==> config.mk <==
export PLATFORM = asap7
export DESIGN_NAME = eth_rx_deframer_flat
export DESIGN_NICKNAME = d
export VERILOG_FILES = /design/src/rtl/eth_switch_pkg.sv /design/src/rtl/eth_rx_deframer_if.sv /design/src/rtl/eth_crc32_32b.sv /design/src/rtl/eth_rx_deframer.sv /design/src/flat_wrapper.sv
export SDC_FILE = /design/constraint.sdc
export NUM_CORES = 1
export LEC_CHECK = 0
export ABC_AREA = 1
export BUFFER_PORTS_ARGS = -buffer_cell BUFx3_ASAP7_75t_R
export CORE_MARGIN = 1
export CORE_UTILIZATION = 31
export CORNER = BC
export DETAILED_ROUTE_END_ITERATION = 10
export SYNTH_ARGS = -nofsm -noshare
export SYNTH_HDL_FRONTEND = slang
export SYNTH_HIERARCHICAL = 1
export SYNTH_MINIMUM_KEEP_SIZE = 0
export SYNTH_SLANG_ARGS = --single-unit
==> constraint.sdc <==
# times in ps, capacitances in fF
create_clock -name clk -period 1940 [get_ports clk]
set_input_delay 194 -clock clk [delete_from_list [all_inputs] [get_ports clk]]
set_output_delay 194 -clock clk [all_outputs]
set_load 0.5 [all_outputs]
==> src/rtl/eth_switch_pkg.sv <==
// eth_switch_pkg: shared constants, types and helpers for the switch ingress path.
//   XGMII control codes, the CRC-32 residue seen after a good FCS,
//   the deframer FSM state type and the end-of-frame status record.
package eth_switch_pkg;

  localparam logic [7:0]  RX_START      = 8'hFB;
  localparam logic [7:0]  RX_TERM       = 8'hFD;
  localparam logic [7:0]  RX_ERR        = 8'hFE;
  localparam logic [7:0]  PREAMBLE      = 8'h55;
  localparam logic [7:0]  SFD           = 8'hD5;

  localparam logic [31:0] CRC32_POLY    = 32'h04C11DB7;
  localparam logic [31:0] CRC32_RESIDUE = 32'hC704DD7B;

  localparam int RX_LEN_W = 11;

  typedef enum logic [1:0] {RX_IDLE, RX_PRE, RX_DATA} RX_STATE_t;

  typedef struct packed {
    logic [RX_LEN_W-1:0] len;
    logic                fcs_ok;
    logic                err_runt;
    logic                err_oversize;
    logic                err_code;
  } rx_status_t;

  function automatic logic [2:0] popcount4(input logic [3:0] k);
    return 3'(k[0]) + 3'(k[1]) + 3'(k[2]) + 3'(k[3]);
  endfunction

  // Lane 0 (earliest byte) moves to the most significant byte.
  function automatic logic [31:0] bswap32(input logic [31:0] w);
    return {w[7:0], w[15:8], w[23:16], w[31:24]};
  endfunction

endpackage

==> src/rtl/eth_rx_deframer_if.sv <==
// eth_rx_deframer_if: deframer output bundle.
//   out_data/out_keep/out_valid/out_last : payload word stream
//   dst_mac/src_mac/hdr_valid            : captured addresses for MAC learning
//   frame_done/frame_len/fcs_ok/err_*     : end-of-frame status
// master = deframer, slave = downstream consumer.
interface eth_rx_deframer_if #(parameter int LEN_W = 11);
  logic [31:0]      out_data;
  logic [3:0]       out_keep;
  logic             out_valid;
  logic             out_last;
  logic [47:0]      dst_mac;
  logic [47:0]      src_mac;
  logic             hdr_valid;
  logic             frame_done;
  logic [LEN_W-1:0] frame_len;
  logic             fcs_ok;
  logic             err_runt;
  logic             err_oversize;
  logic             err_code;

  modport master (output out_data, out_keep, out_valid, out_last, dst_mac, src_mac,
                  hdr_valid, frame_done, frame_len, fcs_ok, err_runt, err_oversize, err_code);
  modport slave  (input  out_data, out_keep, out_valid, out_last, dst_mac, src_mac,
                  hdr_valid, frame_done, frame_len, fcs_ok, err_runt, err_oversize, err_code);
endinterface

==> src/rtl/eth_crc32_32b.sv <==
// eth_crc32_32b: combinational next-state for the Ethernet CRC-32 over up to
// four bytes per cycle.
//   crc_in  : current register
//   data    : bytes, lane 0 first
//   keep    : lanes to include (contiguous from lane 0)
//   crc_out : register after the kept bytes
// Bits enter LSB-first per byte (reflected CRC) but the register is kept in
// shift-left form, so a frame with a correct FCS leaves CRC32_RESIDUE.
module eth_crc32_32b
  import eth_switch_pkg::*;
(
  input  logic [31:0] crc_in,
  input  logic [31:0] data,
  input  logic [3:0]  keep,
  output logic [31:0] crc_out
);
  always_comb begin
    logic [31:0] c;
    c = crc_in;
    for (int b = 0; b < 4; b++) begin
      if (keep[b]) begin
        for (int i = 0; i < 8; i++) begin
          if (c[31] ^ data[8*b+i]) c = {c[30:0], 1'b0} ^ CRC32_POLY;
          else                     c = {c[30:0], 1'b0};
        end
      end
    end
    crc_out = c;
  end
endmodule

==> src/rtl/eth_rx_deframer.sv <==
// eth_rx_deframer: strips start/preamble/SFD from a 32-bit XGMII lane group
// and emits payload words, captured MACs and one status per frame.
//   clk, rst_n : core clock, async active-low reset
//   rxd, rxc   : receive lanes (lane 0 first) and per-lane control flags
//   rx_out     : eth_rx_deframer_if master (payload, header, status)
//
// state   | meaning
// RX_IDLE | waiting for FB 55 55 55 start word
// RX_PRE  | expecting 55 55 55 D5 preamble/SFD word
// RX_DATA | collecting payload until terminate or a new start
module eth_rx_deframer
  import eth_switch_pkg::*;
#(
  parameter int MAX_FRAME = 1518,
  parameter int MIN_FRAME = 64,
  parameter int LEN_W     = RX_LEN_W
) (
  input  logic        clk,
  input  logic        rst_n,
  input  logic [31:0] rxd,
  input  logic [3:0]  rxc,
  eth_rx_deframer_if.master rx_out
);
  RX_STATE_t state, state_nxt;

  // Stage register: holds one word until the next cycle shows whether it is final.
  logic [31:0] stg_data, stg_data_nxt;
  logic [3:0]  stg_keep, stg_keep_nxt;
  logic        stg_valid, stg_valid_nxt;
  logic        stg_err, stg_err_nxt;

  logic [LEN_W-1:0] acc_len;
  logic [31:0]      acc_crc, crc_nxt, mac_sh0, mac_sh1;
  logic             acc_err, err_nxt;

  logic       emit, frame_end, abort, term_any, start_word, pre_ok, lane0_start, hdr_hit;
  logic [3:0] term_hit, low_mask, eff_keep;
  logic [1:0] term_k;
  logic [LEN_W:0]   len_wide;
  logic [LEN_W-1:0] len_sum;
  rx_status_t st_nxt, st_q;

  logic [31:0] out_data_q;
  logic [3:0]  out_keep_q;
  logic        out_valid_q, out_last_q, hdr_valid_q, frame_done_q;
  logic [47:0] dst_q, src_q;

  always_comb begin
    term_hit = 4'h0;
    for (int k = 0; k < 4; k++) term_hit[k] = rxc[k] && (rxd[8*k +: 8] == RX_TERM);
  end

  // Lowest terminate lane wins; low_mask covers the data lanes before it.
  always_comb begin
    term_k   = 2'd0;
    low_mask = 4'hF;
    for (int k = 3; k >= 0; k--) begin
      if (term_hit[k]) begin
        term_k   = 2'(k);
        low_mask = 4'((1 << k) - 1);
      end
    end
  end

  assign term_any    = |term_hit;
  assign lane0_start = rxc[0] && (rxd[7:0] == RX_START);
  assign start_word  = (rxc == 4'b0001) && (rxd == {PREAMBLE, PREAMBLE, PREAMBLE, RX_START});
  assign pre_ok      = (rxc == 4'b0000) && (rxd == {SFD, PREAMBLE, PREAMBLE, PREAMBLE});

  always_comb begin
    state_nxt     = state;
    stg_data_nxt  = stg_data;
    stg_keep_nxt  = stg_keep;
    stg_valid_nxt = stg_valid;
    stg_err_nxt   = stg_err;
    emit          = 1'b0;
    frame_end     = 1'b0;
    abort         = 1'b0;
    unique case (state)
      RX_IDLE, RX_PRE: begin
        // A partial final word left by a terminate in lane 1-3 drains here.
        if (stg_valid) begin
          emit          = 1'b1;
          frame_end     = 1'b1;
          stg_valid_nxt = 1'b0;
        end
        if (state == RX_IDLE) begin
          if (start_word) state_nxt = RX_PRE;
        end else begin
          state_nxt = pre_ok ? RX_DATA : RX_IDLE;
        end
      end
      RX_DATA: begin
        emit = stg_valid;
        if (lane0_start) begin
          state_nxt     = RX_PRE;
          frame_end     = 1'b1;
          abort         = 1'b1;
          stg_valid_nxt = 1'b0;
        end else if (term_any && term_k == 2'd0) begin
          state_nxt     = RX_IDLE;
          frame_end     = 1'b1;
          stg_valid_nxt = 1'b0;
        end else begin
          stg_data_nxt  = rxd;
          stg_keep_nxt  = low_mask;
          stg_valid_nxt = 1'b1;
          stg_err_nxt   = |(rxc & low_mask);
          if (term_any) state_nxt = RX_IDLE;
        end
      end
      default: state_nxt = RX_IDLE;
    endcase
  end

  assign eff_keep = emit ? stg_keep : 4'h0;
  assign len_wide = {1'b0, acc_len} + (LEN_W+1)'(popcount4(eff_keep));
  assign len_sum  = len_wide[LEN_W] ? '1 : len_wide[LEN_W-1:0];
  assign err_nxt  = acc_err | (emit & stg_err) | abort;
  assign hdr_hit  = emit && stg_keep[3] && (acc_len == LEN_W'(8));

  eth_crc32_32b u_crc (
    .crc_in  (acc_crc),
    .data    (stg_data),
    .keep    (eff_keep),
    .crc_out (crc_nxt)
  );

  always_comb begin
    st_nxt              = '0;
    st_nxt.len          = RX_LEN_W'(len_sum);
    st_nxt.fcs_ok       = (crc_nxt == CRC32_RESIDUE);
    st_nxt.err_runt     = int'(len_sum) < MIN_FRAME;
    st_nxt.err_oversize = int'(len_sum) > MAX_FRAME;
    st_nxt.err_code     = err_nxt;
  end

  always_ff @(posedge clk or negedge rst_n) begin
    if (!rst_n) begin
      state     <= RX_IDLE;
      stg_data  <= '0;
      stg_keep  <= '0;
      stg_valid <= 1'b0;
      stg_err   <= 1'b0;
    end else begin
      state     <= state_nxt;
      stg_data  <= stg_data_nxt;
      stg_keep  <= stg_keep_nxt;
      stg_valid <= stg_valid_nxt;
      stg_err   <= stg_err_nxt;
    end
  end

  always_ff @(posedge clk or negedge rst_n) begin
    if (!rst_n) begin
      acc_len <= '0;
      acc_crc <= 32'hFFFF_FFFF;
      acc_err <= 1'b0;
      mac_sh0 <= '0;
      mac_sh1 <= '0;
    end else begin
      if (frame_end || state_nxt == RX_PRE) begin
        acc_len <= '0;
        acc_crc <= 32'hFFFF_FFFF;
        acc_err <= 1'b0;
      end else if (emit) begin
        acc_len <= len_sum;
        acc_crc <= crc_nxt;
        acc_err <= err_nxt;
      end
      if (emit && acc_len == LEN_W'(0)) mac_sh0 <= bswap32(stg_data);
      if (emit && acc_len == LEN_W'(4)) mac_sh1 <= bswap32(stg_data);
    end
  end

  always_ff @(posedge clk or negedge rst_n) begin
    if (!rst_n) begin
      out_data_q   <= '0;
      out_keep_q   <= '0;
      out_valid_q  <= 1'b0;
      out_last_q   <= 1'b0;
      frame_done_q <= 1'b0;
      hdr_valid_q  <= 1'b0;
      st_q         <= '0;
      dst_q        <= '0;
      src_q        <= '0;
    end else begin
      out_data_q   <= emit ? stg_data : '0;
      out_keep_q   <= eff_keep;
      out_valid_q  <= emit;
      out_last_q   <= emit && frame_end;
      frame_done_q <= frame_end;
      hdr_valid_q  <= hdr_hit;
      if (frame_end) st_q <= st_nxt;
      if (hdr_hit) begin
        dst_q <= {mac_sh0, mac_sh1[31:16]};
        src_q <= {mac_sh1[15:0], bswap32(stg_data)};
      end
    end
  end

  assign rx_out.out_data     = out_data_q;
  assign rx_out.out_keep     = out_keep_q;
  assign rx_out.out_valid    = out_valid_q;
  assign rx_out.out_last     = out_last_q;
  assign rx_out.dst_mac      = dst_q;
  assign rx_out.src_mac      = src_q;
  assign rx_out.hdr_valid    = hdr_valid_q;
  assign rx_out.frame_done   = frame_done_q;
  assign rx_out.frame_len    = LEN_W'(st_q.len);
  assign rx_out.fcs_ok       = st_q.fcs_ok;
  assign rx_out.err_runt     = st_q.err_runt;
  assign rx_out.err_oversize = st_q.err_oversize;
  assign rx_out.err_code     = st_q.err_code;
endmodule

==> src/flat_wrapper.sv <==
// flat-port wrapper written by rule: the top's interface ports become plain ports
module eth_rx_deframer_flat import eth_switch_pkg::*;
#(
  parameter int MAX_FRAME = 1518,
  parameter int MIN_FRAME = 64,
  parameter int LEN_W     = RX_LEN_W
)
  (clk, rst_n, rxd, rxc, rx_out_out_data, rx_out_out_keep, rx_out_out_valid, rx_out_out_last, rx_out_dst_mac, rx_out_src_mac, rx_out_hdr_valid, rx_out_frame_done, rx_out_frame_len, rx_out_fcs_ok, rx_out_err_runt, rx_out_err_oversize, rx_out_err_code);
  eth_rx_deframer_if #(.LEN_W(LEN_W)) rx_out_i ();
  input  logic clk;
  input  logic rst_n;
  input  logic [31:0] rxd;
  input  logic [3:0] rxc;
  output wire logic [$bits(rx_out_i.out_data)-1:0] rx_out_out_data;
  output wire logic [$bits(rx_out_i.out_keep)-1:0] rx_out_out_keep;
  output wire logic [$bits(rx_out_i.out_valid)-1:0] rx_out_out_valid;
  output wire logic [$bits(rx_out_i.out_last)-1:0] rx_out_out_last;
  output wire logic [$bits(rx_out_i.dst_mac)-1:0] rx_out_dst_mac;
  output wire logic [$bits(rx_out_i.src_mac)-1:0] rx_out_src_mac;
  output wire logic [$bits(rx_out_i.hdr_valid)-1:0] rx_out_hdr_valid;
  output wire logic [$bits(rx_out_i.frame_done)-1:0] rx_out_frame_done;
  output wire logic [$bits(rx_out_i.frame_len)-1:0] rx_out_frame_len;
  output wire logic [$bits(rx_out_i.fcs_ok)-1:0] rx_out_fcs_ok;
  output wire logic [$bits(rx_out_i.err_runt)-1:0] rx_out_err_runt;
  output wire logic [$bits(rx_out_i.err_oversize)-1:0] rx_out_err_oversize;
  output wire logic [$bits(rx_out_i.err_code)-1:0] rx_out_err_code;
  assign rx_out_out_data = rx_out_i.out_data;
  assign rx_out_out_keep = rx_out_i.out_keep;
  assign rx_out_out_valid = rx_out_i.out_valid;
  assign rx_out_out_last = rx_out_i.out_last;
  assign rx_out_dst_mac = rx_out_i.dst_mac;
  assign rx_out_src_mac = rx_out_i.src_mac;
  assign rx_out_hdr_valid = rx_out_i.hdr_valid;
  assign rx_out_frame_done = rx_out_i.frame_done;
  assign rx_out_frame_len = rx_out_i.frame_len;
  assign rx_out_fcs_ok = rx_out_i.fcs_ok;
  assign rx_out_err_runt = rx_out_i.err_runt;
  assign rx_out_err_oversize = rx_out_i.err_oversize;
  assign rx_out_err_code = rx_out_i.err_code;
  eth_rx_deframer #(.MAX_FRAME(MAX_FRAME), .MIN_FRAME(MIN_FRAME), .LEN_W(LEN_W)) u_core (.clk(clk), .rst_n(rst_n), .rxd(rxd), .rxc(rxc), .rx_out(rx_out_i));
endmodule
==> asap7_excerpts/config.mk <==
# Excerpt of asap7/config.mk
# A value set with ?= is a default, which the design's own settings replace.
export DONT_USE_CELLS          = *x1p*_ASAP7* *xp*_ASAP7*
export DONT_USE_CELLS          += SDF* ICG*
export IO_PLACER_H             ?= M4
export IO_PLACER_V             ?= M5
export MIN_ROUTING_LAYER       ?= M2
export MIN_CLK_ROUTING_LAYER   ?= M4
export MAX_ROUTING_LAYER       ?= M7
==> asap7_excerpts/tech.lef <==
# Excerpt of asap7/lef/asap7_tech_1x_201209.lef
LAYER M2
  TYPE ROUTING ;
  DIRECTION HORIZONTAL ;
  WIDTH 0.018 ;
  PITCH 0.045 0.036 ;
END M2
LAYER M3
  TYPE ROUTING ;
  DIRECTION VERTICAL ;
  PITCH 0.036 ;
  WIDTH 0.018 ;
END M3
LAYER M4
  TYPE ROUTING ;
  DIRECTION HORIZONTAL ;
  PITCH 0.048 ;
  WIDTH 0.024 ;
END M4
LAYER M5
  TYPE ROUTING ;
  DIRECTION VERTICAL ;
  PITCH 0.048 ;
  WIDTH 0.024 ;
END M5
LAYER M6
  TYPE ROUTING ;
  DIRECTION HORIZONTAL ;
  PITCH 0.064 ;
  WIDTH 0.032 ;
END M6
LAYER M7
  TYPE ROUTING ;
  DIRECTION VERTICAL ;
  PITCH 0.064 ;
  WIDTH 0.032 ;
  TYPE ROUTING ;
  DIRECTION VERTICAL ;
END M7
# Excerpt of asap7/lef/asap7sc7p5t_28_R_1x_220121a.lef
SITE asap7sc7p5t
  CLASS CORE ;
  SIZE 0.054 BY 0.270 ;
END asap7sc7p5t
==> asap7_excerpts/setRC.tcl <==
# Excerpt of asap7/setRC.tcl
# kohm/um and fF/um, for estimates until the routed wires are extracted.
set_layer_rc -layer M2 -resistance 4.62311E-02 -capacitance 1.84542E-01
set_layer_rc -layer M3 -resistance 3.63251E-02 -capacitance 1.53955E-01
set_layer_rc -layer M4 -resistance 2.03083E-02 -capacitance 1.89434E-01
set_layer_rc -layer M5 -resistance 1.93005E-02 -capacitance 1.71593E-01
set_layer_rc -layer M6 -resistance 1.18619E-02 -capacitance 1.76146E-01
set_layer_rc -layer M7 -resistance 1.25311E-02 -capacitance 1.47030E-01
set_wire_rc -signal -resistance 3.23151E-02 -capacitance 1.73323E-01
set_wire_rc -clock -resistance 5.13971E-02 -capacitance 1.44549E-01
==> asap7_excerpts/cells.lib <==
/* Parts of the Liberty data used for synthesis and timing (excerpt, values as in the source). It
   holds, for a selection of cell families, the type with the most instances after synthesis of the
   first run. Some cells of the worst setup path after synthesis of the first run are included.
   Delay tables are given for some arcs of that path. Where several tables fit an arc's edges, the
   slowest sets its delay; tables that set no delay on this path are left out. Further tables are
   examples, with their first few index points only. Units and nominal conditions, the same in each
   file, are given once. Other cells, attributes and tables are omitted. */
/* asap7/lib/NLDM/asap7sc7p5t_AO_RVT_FF_nldm_211120.lib.gz */
library (asap7sc7p5t_AO_RVT_FF_nldm_211120) {
  delay_model : table_lookup;
  capacitive_load_unit (1,ff);
  leakage_power_unit : "1pW";
  time_unit : "1ps";
  voltage_unit : "1V";
  nom_temperature : 0;
  nom_voltage : 0.77;
  operating_conditions (PVT_0P77V_0C) {
    process : 1;
    temperature : 0;
    voltage : 0.77;
  }
  lu_table_template (delay_template_7x7_x1) {
    variable_1 : input_net_transition;
    variable_2 : total_output_net_capacitance;
  }
  cell (AOI21x1_ASAP7_75t_R) {
    area : 0.11664;
    pin (Y) {
      direction : output;
      function : "(!A1 * !B) + (!A2 * !B)";
      timing () {
        related_pin : "B";
        timing_sense : negative_unate;
        timing_type : combinational;
        when : "(A1 * !A2)";
        cell_rise (delay_template_7x7_x1) {
          index_1 ("5, 10, 20, 40, 80, 160, 320");
          index_2 ("0.36, 0.72, 1.44, 2.88, 5.76, 11.52, 23.04");
          values ( \
            "6.58224, 7.57425, 9.47029, 13.229, 20.5693, 35.1955, 64.3612", \
            "8.05003, 9.04459, 10.9626, 14.6989, 22.0752, 36.696, 65.8836", \
            "10.1169, 11.4443, 13.8547, 17.8818, 25.2913, 39.8242, 68.9943", \
            "12.9424, 14.6526, 17.8209, 23.0963, 31.6689, 46.3363, 75.462", \
            "16.785, 19.029, 23.0274, 29.9133, 41.2563, 59.0409, 88.1461", \
            "22.3696, 25.2988, 30.3598, 39.3327, 54.1722, 77.5126, 113.554", \
            "30.5717, 34.2711, 40.972, 52.4448, 71.599, 102.22, 149.492" \
          );
        }
      }
    }
    pin (A1) {
      direction : input;
      capacitance : 1.23979;
      rise_capacitance : 1.22328;
      fall_capacitance : 1.23979;
    }
    pin (A2) {
      direction : input;
      capacitance : 1.08977;
      rise_capacitance : 1.08884;
      fall_capacitance : 1.08977;
    }
    pin (B) {
      direction : input;
      capacitance : 1.24162;
      rise_capacitance : 1.24162;
      fall_capacitance : 1.23913;
    }
  }
}
/* asap7/lib/NLDM/asap7sc7p5t_INVBUF_RVT_FF_nldm_220122.lib.gz */
library (asap7sc7p5t_INVBUF_RVT_FF_nldm_211120) {
  cell (INVx1_ASAP7_75t_R) {
    area : 0.04374;
    leakage_power () {
      value : 32.6162;
    }
    pin (Y) {
      direction : output;
      function : "!A";
    }
    pin (A) {
      direction : input;
      capacitance : 0.683716;
      rise_capacitance : 0.683678;
      fall_capacitance : 0.683716;
    }
  }
}
/* asap7/lib/NLDM/asap7sc7p5t_OA_RVT_FF_nldm_211120.lib.gz */
library (asap7sc7p5t_OA_RVT_FF_nldm_211120) {
  cell (OAI21x1_ASAP7_75t_R) {
    area : 0.11664;
    leakage_power () {
      value : 91.5746;
    }
    pin (Y) {
      direction : output;
      function : "(!A1 * !A2) + (!B)";
    }
    pin (A1) {
      direction : input;
      capacitance : 1.23921;
      rise_capacitance : 1.23921;
      fall_capacitance : 1.22492;
    }
    pin (A2) {
      direction : input;
      capacitance : 1.07892;
      rise_capacitance : 1.07761;
      fall_capacitance : 1.07892;
    }
    pin (B) {
      direction : input;
      capacitance : 1.37889;
      rise_capacitance : 1.37827;
      fall_capacitance : 1.37889;
    }
  }
}
/* asap7/lib/NLDM/asap7sc7p5t_SIMPLE_RVT_FF_nldm_211120.lib.gz */
library (asap7sc7p5t_SIMPLE_RVT_FF_nldm_250407) {
  lu_table_template (delay_template_7x7) {
    variable_1 : input_net_transition;
    variable_2 : total_output_net_capacitance;
  }
  cell (NAND2x1_ASAP7_75t_R) {
    area : 0.08748;
    cell_leakage_power : 73.0228;
    leakage_power () {
      value : 73.0228;
    }
    pin (Y) {
      direction : output;
      function : "(!A) + (!B)";
      timing () {
        related_pin : "B";
        timing_sense : negative_unate;
        timing_type : combinational;
        cell_rise (delay_template_7x7) {
          index_1 ("5, 10, 20, 40, 80, 160, 320");
          index_2 ("0.72, 1.44, 2.88, 5.76, 11.52, 23.04, 46.08");
          values ( \
            "6.22961, 8.31209, 12.2772, 19.9626, 35.14, 65.3641, 125.764", \
            "7.80387, 9.91639, 13.8902, 21.6295, 36.8554, 67.1283, 127.512", \
            "10.0462, 12.84, 17.2648, 25.0184, 40.2995, 70.6058, 131.058", \
            "13.3297, 16.99, 22.7989, 31.8865, 47.2529, 77.6117, 138.115", \
            "18.2496, 23.0692, 30.6842, 42.7136, 61.0688, 91.7357, 152.261", \
            "25.8527, 32.0535, 42.1948, 58.0262, 82.2779, 119.461, 180.477", \
            "38.1517, 46.3585, 59.5284, 80.5217, 112.785, 161.697, 236.168" \
          );
        }
      }
    }
    pin (A) {
      direction : input;
      capacitance : 1.07898;
      rise_capacitance : 1.07898;
      fall_capacitance : 1.04531;
    }
    pin (B) {
      direction : input;
      capacitance : 1.08055;
      rise_capacitance : 1.07894;
      fall_capacitance : 1.08055;
    }
  }
  cell (OR4x1_ASAP7_75t_R) {
    area : 0.10206;
    pin (Y) {
      direction : output;
      function : "(A) + (B) + (C) + (D)";
      timing () {
        related_pin : "D";
        timing_sense : positive_unate;
        timing_type : combinational;
        cell_fall (delay_template_7x7) {
          index_1 ("5, 10, 20, 40, 80, 160, 320");
          index_2 ("0.72, 1.44, 2.88, 5.76, 11.52, 23.04, 46.08");
          values ( \
            "25.4774, 28.3551, 33.0621, 40.9857, 55.1036, 82.0395, 135.341", \
            "26.2724, 29.148, 33.85, 41.7729, 55.8902, 82.8226, 136.125", \
            "27.7786, 30.6621, 35.3639, 43.2724, 57.4055, 84.3501, 137.654", \
            "30.1552, 33.0999, 37.8695, 45.8455, 59.9948, 86.9274, 140.229", \
            "33.5614, 36.5843, 41.473, 49.6212, 63.9987, 91.0379, 144.367", \
            "39.403, 42.5948, 47.7187, 56.1561, 70.6351, 97.8213, 151.307", \
            "50.4451, 53.9127, 59.4377, 68.282, 83.3181, 110.779, 164.325" \
          );
        }
      }
    }
    pin (A) {
      direction : input;
      capacitance : 0.65693;
      rise_capacitance : 0.65693;
      fall_capacitance : 0.65538;
    }
    pin (B) {
      direction : input;
      capacitance : 0.613645;
      rise_capacitance : 0.602144;
      fall_capacitance : 0.613645;
    }
    pin (C) {
      direction : input;
      capacitance : 0.612334;
      rise_capacitance : 0.599666;
      fall_capacitance : 0.612334;
    }
    pin (D) {
      direction : input;
      capacitance : 0.630443;
      rise_capacitance : 0.61667;
      fall_capacitance : 0.630443;
    }
  }
}
/* asap7/lib/NLDM/asap7sc7p5t_SEQ_RVT_FF_nldm_220123.lib */
library (asap7sc7p5t_SEQ_RVT_FF_nldm_220123) {
  power_lut_template (passive_power_template_7x1) {
    variable_1 : input_transition_time;
  }
  cell (DFFASRHQNx1_ASAP7_75t_R) {
    area : 0.37908;
    leakage_power () {
      value : 190.671;
    }
    pin (QN) {
      direction : output;
      function : "IQN";
    }
    pin (CLK) {
      direction : input;
      capacitance : 0.503152;
      rise_capacitance : 0.503152;
      fall_capacitance : 0.502958;
      internal_power () {
        when : "(!D * !RESETN * !SETN * !QN)";
        rise_power (passive_power_template_7x1) {
          index_1 ("5, 10, 20");
          values ( \
            "0.3345, 0.32966, 0.324972" \
          );
        }
      }
    }
    pin (D) {
      direction : input;
      capacitance : 0.623429;
      rise_capacitance : 0.623429;
      fall_capacitance : 0.620511;
    }
    pin (RESETN) {
      direction : input;
      capacitance : 0.802909;
      rise_capacitance : 0.802909;
      fall_capacitance : 0.800303;
    }
    pin (SETN) {
      direction : input;
      capacitance : 1.16446;
      rise_capacitance : 1.16211;
      fall_capacitance : 1.16446;
    }
    ff (IQN,IQNN) {
      clear : "!SETN";
      clocked_on : "CLK";
      next_state : "!D";
      preset : "!RESETN";
    }
  }
}
## Cells and area after synthesis of the first run, for the excerpt's cell types

Instances and area:

| library cell | number | area of all instances (um2) |
|---|---|---|
| INVx1 | 375 | 16.402 |
| DFFASRHQNx1 | 299 | 113.345 |
| NAND2x1 | 255 | 22.307 |
| OAI21x1 | 231 | 26.944 |
| AOI21x1 | 226 | 26.361 |
| OR4x1 | 14 | 1.429 |
| types not in the excerpt (35) | 1,133 | 126.015 |
| total | 2,533 | 332.803 |

## Worst setup path after synthesis of the first run, arc by arc

No wires, ideal clock.

- Path type: register to register
- Clock arrival at the launching flip-flop: 0.0 ps

Arcs:

| library cell | pins | edges | input transition (ps) | output load (fF) | cell delay (ps) | output arrival (ps) |
|---|---|---|---|---|---|---|
| DFFASRHQNx1 | CLK to QN | rise to rise | 0.0 | 3.86 | 48.1 | 48.1 |
| NOR2x1 | A to Y | rise to fall | 33.0 | 1.74 | 16.5 | 64.5 |
| NOR2x1 | B to Y | fall to rise | 18.5 | 4.25 | 19.5 | 84.0 |
| INVx1 | A to Y | rise to fall | 29.3 | 2.93 | 16.5 | 100.5 |
| BUFx2 | A to Y | fall to fall | 20.7 | 7.74 | 26.7 | 127.2 |
| NOR2x1 | B to Y | fall to rise | 22.2 | 3.95 | 19.7 | 147.0 |
| BUFx4f | A to Y | rise to rise | 28.6 | 13.87 | 26.1 | 173.1 |
| INVx8 | A to Y | rise to fall | 24.2 | 9.00 | 9.5 | 182.6 |
| AND2x2 | A to Y | fall to fall | 11.7 | 1.92 | 17.8 | 200.4 |
| AOI21x1 | B to Y | fall to rise | 8.6 | 6.36 | 23.2 | 223.6 |
| XOR2x2 | A to Y | rise to rise | 42.0 | 10.60 | 45.5 | 269.1 |
| NOR2x2 | B to Y | rise to fall | 35.7 | 2.16 | 12.4 | 281.4 |
| (+7 left out) | - | - | - | - | - | - |
| NAND2x1 | B to Y | fall to rise | 19.6 | 6.49 | 26.8 | 420.8 |
| XOR2x2 | B to Y | rise to rise | 44.7 | 5.41 | 40.1 | 460.9 |
| NOR2x1 | B to Y | rise to fall | 20.9 | 1.27 | 10.9 | 471.8 |
| AO21x1 | B to Y | fall to fall | 14.6 | 1.68 | 19.9 | 491.7 |
| XOR2x2 | A to Y | fall to rise | 11.9 | 1.08 | 24.8 | 516.5 |
| XOR2x2 | B to Y | rise to rise | 8.3 | 0.92 | 23.9 | 540.4 |
| XOR2x2 | A to Y | rise to rise | 7.5 | 1.09 | 23.6 | 563.9 |
| AOI21x1 | A2 to Y | rise to fall | 8.1 | 1.70 | 8.7 | 572.6 |
| OR4x1 | C to Y | fall to fall | 18.7 | 0.63 | 27.1 | 599.7 |
| OR4x1 | D to Y | fall to fall | 9.4 | 1.10 | 27.7 | 627.4 |
| NOR2x1 | B to Y | fall to rise | 11.9 | 0.63 | 7.4 | 634.8 |
| AO21x1 | A2 to Y | rise to rise | 9.1 | 0.62 | 13.2 | 648.1 |

- Arrival time: 648.1 ps
- Data required time: 1,925.3 ps
- Path slack: 1,277.2 ps

==> impl_metrics.sql, run 1 <==
INSERT INTO impl_metrics (metric_group, metric, value, unit) VALUES
('critical_path', 'critical_path_required', '1995', 'ps'),
('finish', 'antenna_cells', '0', ''),
('place', 'gp_congestion', '0.584', ''),
('finish', 'layout.cells.most_common', 'INVx1_ASAP7_75t_R', ''),
('place', 'numPortBuffers', '188', ''),
('routing', 'first_pass_iters', '4', ''),
('finish', 'area.growth.synth_to_final', '11.7', '%'),
('clocking', 'cts_root_buffer', 'BUFx8_ASAP7_75t_R', ''),
('timing', 'setup_skew', '8.42', 'ps'),
('floorplan', 'effective_utilization_at_floorplan', '31.1', '%'),
('critical_path', 'worst-setup-path-type', 'flip-flop to flip-flop', ''),
('pwr', 'switching_share', '29.7', '%'),
('yosys', 'number_of_distinct_library_cell_variants_in_the_gate_level_netlist_after_synthesis', '41', ''),
('pwr', 'cellPowerDensity', '923', 'nW/um^2'),
('timing', 'max_clock_freq', '1080', 'MHz'),
('global_routing', 'global_route.usage.total', '8.23', '%'),
('pwr', 'total_power', '343', 'uW'),
('yosys', 'most_instantiated_flip_flop_cell_in_the_synthesis_netlist', 'DFFASRHQNx1_ASAP7_75t_R', ''),
('critical_path', 'critical-path-top-cell-by-count', 'XOR2x2_ASAP7_75t_R', ''),
('routing', 'route.detailed.vias_per_inst', '7.08', ''),
('critical_path', 'setup.reg_to_reg.worst_slack', '1018', 'ps'),
('clocking', 'cts-root-to-sink-buffers', '3', ''),
('yosys', 'synth_warnings', '34', ''),
('timing', 'worst_slew_pin_slew', '294', 'ps'),
('yosys', 'post_synth_instance_area', '333', 'sq um'),
('routing', 'route.antenna.remaining_nets', '0', ''),
('finish', 'share_of_layout_cells_above_drive_strength_1', '22.9', '%'),
('yosys', 'synth_seq_cells', '299', ''),
('clocking', 'clock_tree_from_tritoncts', 'done', ''),
('yosys', 'mean_cell_area_of_the_mapped_netlist', '0.131', 'sq um'),
('routing', 'drc_errors', '0', ''),
('status', 'status', 'complete, no violations', ''),
('timing', 'slew_headroom', '8.25', '%'),
('routing', 'wl_per_cell', '2.59', 'um'),
('pwr', 'p_sw', '102', 'uW'),
('flow_run', 'timing.max_cap.violations', '0', ''),
('timing', 'finalSetupViolations', '0', ''),
('clocking', 'cts-hold-fix-buffers', '0', ''),
('yosys', 'synth_seq_area_share', '34.1', '%'),
('floorplan', 'ios', '189', ''),
('timing', 'hold_violations', '0', ''),
('clocking', 'tritoncts.num_buffers', '18', ''),
('clocking', 'clkSinkCount', '299', ''),
('pwr', 'cellInternalPower', '241', 'uW'),
('global_routing', 'first_global_vias', '20000', ''),
('critical_path', 'cpMaxStageDelayCell', 'NOR2x2_ASAP7_75t_R', ''),
('clocking', 'cts.repair_timing.setup_buffer_count', '0', ''),
('floorplan', 'die_area', '1210', 'sq um'),
('pwr', 'pwr-share-comb', '4.8', '%'),
('floorplan', 'floorplan.die.width', '34.8', 'um'),
('floorplan', 'placementRows', '121', ''),
('routing', 'total_detailed_routing_wirelength', '8460', 'um'),
('finish', 'nNetsFinal', '2986', ''),
('clocking', 'cts-resized-gates', '0', ''),
('critical_path', 'timing.critical_path.arrival', '977', 'ps'),
('timing', 'setup_repair_after_global_routing_missed_its_margin', 'false', ''),
('timing', 'time_the_final_worst_path_needs_with_i_o_delays_and_setup', '922', 'ps'),
('critical_path', 'worstPathMaxFanout', '51', ''),
('floorplan', 'die_height', '34.8', 'um'),
('pwr', 'sequentialPowerShare', '41.6', '%'),
('clocking', 'clk_latency', '71', 'ps'),
('global_routing', 'first_pass_grt_wire_length', '12300', 'um'),
('critical_path', 'setup.worst_path.end_class', 'flip-flop', ''),
('clocking', 'cts_htree_levels', '1', ''),
('timing', 'maxSlewViolCount', '0', ''),
('yosys', 'syn-instance-count', '2533', ''),
('timing', 'period_utilization_post_route', '47.5', '%'),
('timing', 'setup_tns', '0', 'ps'),
('clocking', 'clk_transition_reported_paths', '13', 'ps'),
('pwr', 'power_leakage', '0.228', 'uW'),
('pwr', 'vdd_ir_drop_max', '1130', 'uV'),
('pwr', 'clockPowerShare', '53.7', '%'),
('worst_hold_path', 'min_path_type', 'flip-flop to flip-flop', ''),
('yosys', 'synth-async-reset-ratio', '100', '%'),
('global_routing', 'grt_start_max_net_pins', '119', ''),
('global_routing', 'global_route.overflow_total', '0', ''),
('finish', 'commonest_non_fill_non_tap_cells_in_the_layout', 'INVx1_ASAP7_75t_R (375), DFFASRHQNx1_ASAP7_75t_R (299), TIEHIx1_ASAP7_75t_R (299)', ''),
('floorplan', 'design.core.area', '1070', 'sq um'),
('critical_path', 'critPathLaunchType', 'flip-flop', ''),
('critical_path', 'delay_of_the_slowest_cell_on_the_worst_path', '96', 'ps'),
('routing', 'detail_route.iter0.violations', '447', ''),
('routing', 'vias', '23100', ''),
('place', 'dp.final_hpwl', '6550', 'um');
[routing by layer]
layer | vias to the layer above | routed length, um | track usage [%]
M7 | - | 0 | 0
M6 | 0 | 0 | 0
M5 | 0 | 162 | 1.06
M4 | 125 | 670 | 1.62
M3 | 1146 | 4200 | 17.0
M2 | 13300 | 3430 | 20.4
M1 | 8513 | - | -
[cell families (layout without fill, tap and decap cells)]
family                     Yosys count  after routing  synth area share, %
and+or+nand+nor                    818            818                 24.1
AOI/OAI and AO/OA                  683            683                 22.3
buffers and inverters              497            623                 8.08
DFF                                299            299                 34.1
xor gates and xnor gates           232            232                 11.3
adders and majority gates            3              3                0.184
other                                1            299               0.0131
[sequential cells by signal (all words and copies together) (netlist names), 4 cells and up]
register	count
u_core/rx_out.frame_len	11
u_core/rx_out.dst_mac	48
u_core/rx_out.src_mac	48
u_core/mac_sh1	32
u_core/mac_sh0	32
u_core/acc_crc	32
u_core/stg_keep	4
u_core/stg_data	32
u_core/acc_len	11
u_core/rx_out.out_data	32
u_core/rx_out.out_keep	4
[cells in the mapped netlist, types with 4 or more instances]
| cell | number | area [sq um] |
|---|---|---|
| AND2x2_ASAP7_75t_R | 83 | 7.26 |
| AND3x1_ASAP7_75t_R | 96 | 8.40 |
| AND4x1_ASAP7_75t_R | 10 | 1.02 |
| AND5x1_ASAP7_75t_R | 4 | 0.467 |
| AO21x1_ASAP7_75t_R | 160 | 14.0 |
| AOI21x1_ASAP7_75t_R | 226 | 26.4 |
| BUFx2_ASAP7_75t_R | 69 | 5.03 |
| BUFx3_ASAP7_75t_R | 21 | 1.84 |
| BUFx4f_ASAP7_75t_R | 13 | 1.52 |
| BUFx6f_ASAP7_75t_R | 7 | 1.02 |
| DFFASRHQNx1_ASAP7_75t_R | 299 | 113 |
| INVx1_ASAP7_75t_R | 375 | 16.4 |
| INVx2_ASAP7_75t_R | 7 | 0.408 |
| NAND2x1_ASAP7_75t_R | 255 | 22.3 |
| NAND2x2_ASAP7_75t_R | 33 | 4.81 |
| NAND3x1_ASAP7_75t_R | 51 | 8.18 |
| NOR2x1_ASAP7_75t_R | 230 | 20.1 |
| NOR2x2_ASAP7_75t_R | 24 | 3.50 |
| NOR3x1_ASAP7_75t_R | 12 | 1.92 |
| OA21x2_ASAP7_75t_R | 60 | 6.12 |
| OAI21x1_ASAP7_75t_R | 231 | 26.9 |
| OR4x1_ASAP7_75t_R | 14 | 1.43 |
| XNOR2x2_ASAP7_75t_R | 26 | 4.17 |
| XOR2x1_ASAP7_75t_R | 16 | 2.80 |
| XOR2x2_ASAP7_75t_R | 189 | 30.3 |
[path summary, 6_finish.rpt]
| path | from | end | cells after the start |
|---|---|---|---|
| setup / recovery | u_core/state[1] | u_core/rx_out.fcs_ok | 29 |
| hold / removal | u_core/mac_sh0[22] | u_core/mac_sh0[22] | 1 |
| setup reg to reg | u_core/state[1] | u_core/rx_out.fcs_ok | 29 |
| hold reg to reg | u_core/mac_sh0[22] | u_core/mac_sh0[22] | 1 |
| max in group asynchronous | rst_n | u_core/rx_out.out_data[27] | 4 |
| min in group asynchronous | rst_n | u_core/acc_len[3] | 1 |
[layout make-up]
type | instances | area, sq um
Clock buffer | 24 | 6.34
Clock inverter | 8 | 1.74
Fill cell | 5122 | 697
Inverter | 385 | 17.1
Multi-Input combinational cell | 1736 | 193
Sequential cell | 299 | 113
Tap cell | 303 | 8.84
Tie cell | 299 | 13.1
Timing Repair Buffer | 206 | 18.4
[through the flow]
stage	hold WS [ps]	util, %	area (sq um)	instances	setup WS (ps)
3_5_place_dp	38.1	34.0	363	3227	1035
5_1_grt	38.7	34.8	372	3260	990
3_3_place_gp	37.8	34.0	363	3227	1048
6_report	37.9	34.8	372	3260	1018
2_1_floorplan	36.7	-	346	2831	1277
4_1_cts	38.2	34.7	371	3259	1028
[power groups by stage]
stage,Sequential (uW),Clock (uW),Combinational (uW)
finish,143,184,16.3
global route,142,193,17.5
CTS,143,186,15.8
global placement,146,0,15.8
floorplan,146,0,6.91
detailed placement,146,0,15.8
[worst max-delay path, delay by kind of cell (launching register included)]
| family | cells | cell delay (ps) |
|---|---|---|
| and+or+nand+nor | 14 | 410 |
| AOI/OAI and AO/OA | 6 | 104 |
| xor gates and xnor gates | 6 | 187 |
| DFF | 1 | 53 |
| buffers and inverters | 3 | 97 |
(Power assumes the default switching activity.)
==> run 2: changes to the inputs <==
==> constraint.sdc (replaced) <==
# times in ps, capacitances in fF
create_clock -name clk -period 950 [get_ports clk]
set_input_delay 95 -clock clk [delete_from_list [all_inputs] [get_ports clk]]
set_output_delay 95 -clock clk [all_outputs]
set_load 0.5 [all_outputs]
==> run 2 against run 1 <==
Global-route usage rose by 0.088 points. First-iteration DRC count is 6.3% higher. Routed wire length up 0.89%. Clock skew rose by 0.79 ps. Die area unchanged. Power rose by 110%. Clock power grew 110%. Count of clock-buffer cells in the layout is 1 higher. Largest cell class unchanged.
==> impl_metrics.sql, run 2 (synthesis results as in run 1) <==
INSERT INTO impl_metrics (metric_group, metric, value, unit) VALUES
('finish', 'commonest_non_fill_non_tap_cells_in_the_layout', 'INVx1_ASAP7_75t_R (375), DFFASRHQNx1_ASAP7_75t_R (299), TIEHIx1_ASAP7_75t_R (299)', ''),
('critical_path', 'delay_of_the_slowest_cell_on_the_worst_path', '54', 'ps'),
('global_routing', 'm2_usage', '21.3', '%'),
('clocking', 'clkSinkCount', '299', ''),
('worst_hold_path', 'min_path_type', 'input port to flip-flop', ''),
('clocking', 'cts_htree_levels', '1', ''),
('clocking', 'cts-resized-gates', '0', ''),
('timing', 'period_utilization_post_route', '79.1', '%'),
('global_routing', 'global_route.usage.total', '8.32', '%'),
('finish', 'layout.cells.non_filler', '3259', ''),
('timing', 'setup_repair_after_global_routing_missed_its_margin', 'false', ''),
('place', 'numPortBuffers', '188', ''),
('global_routing', 'globalRoutem3Util', '16.7', '%'),
('pwr', 'vdd_ir_drop_max', '2060', 'uV'),
('critical_path', 'worstPathMaxFanout', '46', ''),
('finish', 'nNetsFinal', '2986', ''),
('floorplan', 'die_area', '1210', 'sq um'),
('floorplan', 'design.core.area', '1070', 'sq um'),
('critical_path', 'critical_path_required', '1004', 'ps'),
('timing', 'time_the_final_worst_path_needs_with_i_o_delays_and_setup', '752', 'ps'),
('global_routing', 'global_route.overflow_total', '0', ''),
('routing', 'route.detailed.vias_per_inst', '7.16', ''),
('finish', 'layout.cell_area.non_filler', '372', 'sq um'),
('clocking', 'clock_tree_from_tritoncts', 'done', ''),
('place', 'gp_congestion', '0.597', ''),
('critical_path', 'setup.reg_to_reg.worst_slack', '198', 'ps'),
('pwr', 'cellPowerDensity', '1890', 'nW/um^2'),
('timing', 'max_clock_freq', '1330', 'MHz'),
('timing', 'setup_tns', '0', 'ps'),
('timing', 'maxSlewViolCount', '0', ''),
('clocking', 'tritoncts.num_buffers', '18', ''),
('pwr', 'power_leakage', '0.228', 'uW'),
('routing', 'route.antenna.remaining_nets', '0', ''),
('global_routing', 'first_pass_grt_wire_length', '12400', 'um'),
('global_routing', 'globalRoutem4Util', '1.37', '%'),
('critical_path', 'worst-setup-path-type', 'flip-flop to flip-flop', ''),
('clocking', 'clk_transition_reported_paths', '14', 'ps'),
('timing', 'fin_worst_hold_slack', '37.1', 'ps'),
('timing', 'finalSetupViolations', '0', ''),
('critical_path', 'setup.worst_path.end_class', 'flip-flop', ''),
('routing', 'detail_route.iter0.violations', '475', ''),
('finish', 'area.growth.synth_to_final', '11.6', '%'),
('finish', 'antenna_cells', '0', ''),
('floorplan', 'placementRows', '121', ''),
('timing', 'worst_slew_pin_slew', '306', 'ps'),
('clocking', 'cts_root_buffer', 'BUFx8_ASAP7_75t_R', ''),
('routing', 'first_pass_iters', '5', ''),
('critical_path', 'timing.critical_path.arrival', '806', 'ps'),
('floorplan', 'ios', '189', ''),
('clocking', 'cts-hold-fix-buffers', '0', ''),
('clocking', 'cts-root-to-sink-buffers', '3', ''),
('floorplan', 'effective_utilization_at_floorplan', '31.1', '%'),
('critical_path', 'cpMaxStageDelayCell', 'DFFASRHQNx1_ASAP7_75t_R', ''),
('pwr', 'total_power', '704', 'uW'),
('finish', 'share_of_layout_cells_above_drive_strength_1', '22.8', '%'),
('global_routing', 'first_global_vias', '19900', ''),
('floorplan', 'floorplan.die.width', '34.8', 'um'),
('timing', 'hold_violations', '0', ''),
('routing', 'wl_per_cell', '2.62', 'um'),
('routing', 'total_detailed_routing_wirelength', '8530', 'um'),
('timing', 'setup_skew', '9.21', 'ps'),
('place', 'placed_cells', '3228', ''),
('critical_path', 'critPathLaunchType', 'flip-flop', ''),
('routing', 'vias', '23300', ''),
('place', 'dp.final_hpwl', '6540', 'um'),
('floorplan', 'die_height', '34.8', 'um'),
('flow_run', 'timing.max_cap.violations', '0', ''),
('timing', 'slew_headroom', '4.39', '%'),
('status', 'status', 'complete, no violations', ''),
('place', 'post_place_cell_area', '363', 'sq um'),
('clocking', 'cts.repair_timing.setup_buffer_count', '0', ''),
('finish', 'layout.cells.most_common', 'INVx1_ASAP7_75t_R', ''),
('clocking', 'clk_latency', '72', 'ps'),
('critical_path', 'critical-path-top-cell-by-count', 'AOI21x1_ASAP7_75t_R', ''),
('global_routing', 'grt.busiest_layer', 'M2', ''),
('routing', 'drc_errors', '0', ''),
('finish', 'final.fill_count', '5171', ''),
('global_routing', 'grt_start_max_net_pins', '122', '');
==> run 2: cell count changes in the layout (fill, tap and decap cells not counted) <==
cell,previous run,this run
BUFx12_ASAP7_75t_R,1,3
BUFx16f_ASAP7_75t_R,16,15
BUFx2_ASAP7_75t_R,1,2
BUFx3_ASAP7_75t_R,202,201
BUFx6f_ASAP7_75t_R,3,5
BUFx8_ASAP7_75t_R,7,5
CKINVDCx5p33_ASAP7_75t_R,1,2
CKINVDCx6p67_ASAP7_75t_R,2,1
INVx3_ASAP7_75t_R,3,1
==> run 2: path summary, 6_finish.rpt <==
kind,from,endpoint,cells after the start
setup / recovery,u_core/state[1],u_core/rx_out.fcs_ok,29
hold / removal,rxd[12],u_core/stg_data[12],2
setup reg to reg,u_core/state[1],u_core/rx_out.fcs_ok,29
hold reg to reg,u_core/mac_sh0[4],u_core/mac_sh0[4],1
max in group asynchronous,rst_n,u_core/rx_out.out_data[28],2
min in group asynchronous,rst_n,u_core/acc_len[4],1
==> run 2: worst max-delay path, delay by kind of cell (launching register included) <==
kind | cells | cell delay, ps
and+or+nand+nor | 11 | 232
xor gates and xnor gates | 4 | 136
DFF | 1 | 54
AOI/OAI and AO/OA | 10 | 166
buffers and inverters | 4 | 113
==> run 2: cell type report <==
cell class                 instances  area [sq um]  area share [%]
multi-input combinational       1736           193            51.9
tap                              303          8.84            2.38
tie                              299          13.1            3.52
clock inverter                     6          1.56           0.420
timing repair buffer             206          18.3            4.93
clock buffer                      25          6.53            1.76
sequential                       299           113            30.5
inverter                         385          17.1            4.61
==> run 2: metrics by stage <==
stage	utilization, %	worst slack, ps
after global placement	34.0	218
after detailed placement	34.0	211
final	34.8	198
after global routing	34.8	168
after floorplan	-	287
after CTS	34.8	209
==> run 2: where the power goes <==
| part | total [uW] | internal, uW | switching [uW] |
|---|---|---|---|
| Sequential | 291 | 291 | 0.000000000538 |
| Combinational | 32.4 | 5.92 | 26.3 |
| Clock | 380 | 199 | 181 |
==> run 2: layer usage <==
metal,up-vias,wire length (um)
M7,-,0
M6,0,0
M5,0,161
M4,127,680
M3,1228,4140
M2,13500,3550
M1,8516,-
==> run 3: changes to the inputs <==
==> constraint.sdc (replaced) <==
# times in ps, capacitances in fF
create_clock -name clk -period 685 [get_ports clk]
set_input_delay 68.5 -clock clk [delete_from_list [all_inputs] [get_ports clk]]
set_output_delay 68.5 -clock clk [all_outputs]
set_load 0.5 [all_outputs]
==> run 3 against run 2 <==
Sequential share of layout area is 0.20 points lower. Count of clock-buffer cells in the layout down 2. Critical path depth grew 1. Worst setup slack got worse by 180 ps. Critical endpoint unchanged.
==> impl_metrics.sql, run 3 (synthesis results as in run 1) <==
INSERT INTO impl_metrics (metric_group, metric, value, unit) VALUES
('status', 'status', 'complete, no violations', ''),
('timing', 'maxSlewViolCount', '0', ''),
('timing', 'period_utilization_post_route', '97.0', '%'),
('timing', 'final_critical_path_setup_slack', '20.8', 'ps'),
('flow_run', 'timing.max_cap.violations', '0', ''),
('critical_path', 'crit_path_start', 'u_core/state[1]', ''),
('place', 'post_place_cell_area', '365', 'sq um'),
('global_routing', 'grt_start_max_net_pins', '108', ''),
('critical_path', 'critPathLaunchType', 'flip-flop', ''),
('critical_path', 'critical_path_required', '739', 'ps'),
('timing', 'slew_headroom', '16.6', '%'),
('routing', 'route.detailed.vias_per_inst', '7.12', ''),
('floorplan', 'placementRows', '121', ''),
('floorplan', 'design.core.area', '1070', 'sq um'),
('timing', 'time_the_final_worst_path_needs_with_i_o_delays_and_setup', '664', 'ps'),
('pwr', 'power_leakage', '0.232', 'uW'),
('critical_path', 'worst-setup-path-type', 'flip-flop to flip-flop', ''),
('critical_path', 'crit-reg2reg-capture', 'u_core/rx_out.fcs_ok', ''),
('critical_path', 'cpMaxStageDelayCell', 'DFFASRHQNx1_ASAP7_75t_R', ''),
('finish', 'commonest_non_fill_non_tap_cells_in_the_layout', 'INVx1_ASAP7_75t_R (375), DFFASRHQNx1_ASAP7_75t_R (299), TIEHIx1_ASAP7_75t_R (299)', ''),
('finish', 'antenna_cells', '0', ''),
('timing', 'setup_skew', '9.13', 'ps'),
('routing', 'drc_errors', '0', ''),
('place', 'gp_congestion', '0.608', ''),
('critical_path', 'setup.reg_to_reg.worst_slack', '21', 'ps'),
('clocking', 'clk_latency', '73', 'ps'),
('timing', 'finalSetupViolations', '0', ''),
('finish', 'layout.cells.non_filler', '3281', ''),
('worst_hold_path', 'min_path_type', 'input port to asynchronous set/reset pin', ''),
('floorplan', 'effective_utilization_at_floorplan', '31.1', '%'),
('critical_path', 'delay_of_the_slowest_cell_on_the_worst_path', '52', 'ps'),
('clocking', 'cts-root-to-sink-buffers', '3', ''),
('place', 'dp.final_hpwl', '6610', 'um'),
('critical_path', 'worst_r2r_path_depth', '30', ''),
('critical_path', 'timing.critical_path.arrival', '718', 'ps'),
('critical_path', 'setup.worst_path.end_class', 'flip-flop', ''),
('timing', 'fin_worst_hold_slack', '8.71', 'ps'),
('floorplan', 'die_area', '1210', 'sq um'),
('timing', 'worst_slew_pin_slew', '267', 'ps'),
('routing', 'total_detailed_routing_wirelength', '8600', 'um'),
('finish', 'share_of_layout_cells_above_drive_strength_1', '23.5', '%'),
('pwr', 'cellPowerDensity', '2580', 'nW/um^2'),
('global_routing', 'first_pass_grt_wire_length', '12600', 'um'),
('finish', 'layout.cells.most_common', 'INVx1_ASAP7_75t_R', ''),
('floorplan', 'ios', '189', ''),
('timing', 'setup_repair_after_global_routing_missed_its_margin', 'false', ''),
('global_routing', 'global_route.overflow_total', '0', ''),
('critical_path', 'worstPathMaxFanout', '46', ''),
('finish', 'layout.cell_area.non_filler', '374', 'sq um'),
('routing', 'first_pass_iters', '5', ''),
('clocking', 'clk_transition_reported_paths', '13', 'ps'),
('routing', 'route.antenna.remaining_nets', '0', ''),
('place', 'numPortBuffers', '188', ''),
('finish', 'nNetsFinal', '3007', ''),
('routing', 'detail_route.iter0.violations', '544', ''),
('place', 'preCtsSetupSlack', '30.9', 'ps'),
('floorplan', 'die_height', '34.8', 'um'),
('floorplan', 'floorplan.die.width', '34.8', 'um'),
('clocking', 'cts_htree_levels', '1', ''),
('global_routing', 'first_global_vias', '20200', ''),
('finish', 'area.growth.synth_to_final', '12.4', '%'),
('timing', 'hold_violations', '0', ''),
('timing', 'setup_tns', '0', 'ps'),
('clocking', 'clock_tree_from_tritoncts', 'done', ''),
('routing', 'vias', '23400', ''),
('pwr', 'vdd_ir_drop_max', '3160', 'uV'),
('global_routing', 'global_route.usage.total', '8.43', '%'),
('place', 'placed_cells', '3241', ''),
('clocking', 'cts_root_buffer', 'BUFx8_ASAP7_75t_R', ''),
('timing', 'max_clock_freq', '1510', 'MHz'),
('clocking', 'tritoncts.num_buffers', '18', ''),
('critical_path', 'worstReg2RegStart', 'u_core/state[1]', ''),
('critical_path', 'setup.worst_path.end', 'u_core/rx_out.fcs_ok', ''),
('clocking', 'clkSinkCount', '299', ''),
('routing', 'wl_per_cell', '2.62', 'um');
[run 3: cell type report]
type | count | area (sq um)
Fill cell | 5142 | 695
Multi-Input combinational cell | 1736 | 193
Sequential cell | 299 | 113
Timing Repair Buffer | 227 | 20.8
Inverter | 385 | 17.1
Tie cell | 299 | 13.1
Tap cell | 303 | 8.84
Clock buffer | 23 | 6.01
Clock inverter | 9 | 1.79
[run 3: power by group]
part | internal, uW | switching [uW]
registers | 404 | 0.000000000757
clock network | 256 | 257
logic | 9.10 | 36.6
[run 3: worst min-delay path by stage]
stage                                     end  cells past startpoint  slack, ps
floorplan                   u_core/mac_sh0[0]                      1         37
global placement           u_core/mac_sh0[29]                      1         38
detailed placement         u_core/mac_sh0[29]                      1         38
CTS                       u_core/stg_data[14]                      2          4
global route              u_core/stg_data[22]                      2          5
finish              u_core/rx_out.out_keep[3]                      2          9
[run 3: repair_timing]
| item | 4_1_cts | 5_1_grt |
|---|---|---|
| setup endpoints to repair | 0 | 1 |
| gates resized for setup | 0 | 4 |
| endpoints found under the hold margin | 0 | 12 |
| hold buffers | 0 | 1 |
| setup buffers | 0 | 5 |
[run 3: per-stage QoR]
step	utilization, %	total power (uW)
floorplan	-	434
global placement	34.1	459
detailed placement	34.1	459
CTS	34.8	968
global route	35.0	990
finish	35.0	963
[run 3: routing by layer]
| metal | global-route usage (%) | wire length [um] |
|---|---|---|
| M6 | 0 | 0 |
| M5 | 1.16 | 175 |
| M2 | 21.3 | 3500 |
| M7 | 0 | 0 |
| M3 | 17.0 | 4200 |
| M4 | 1.52 | 727 |
[run 3: worst max-delay path: cells and delay by family (launching register included)]
family / cells / cell delay (ps)
AND/OR/NAND/NOR: 11 / 194
XOR/XNOR: 5 / 152
AO/OA/AOI/OAI: 9 / 134
buffers and inverters: 5 / 83
flip-flops: 1 / 52
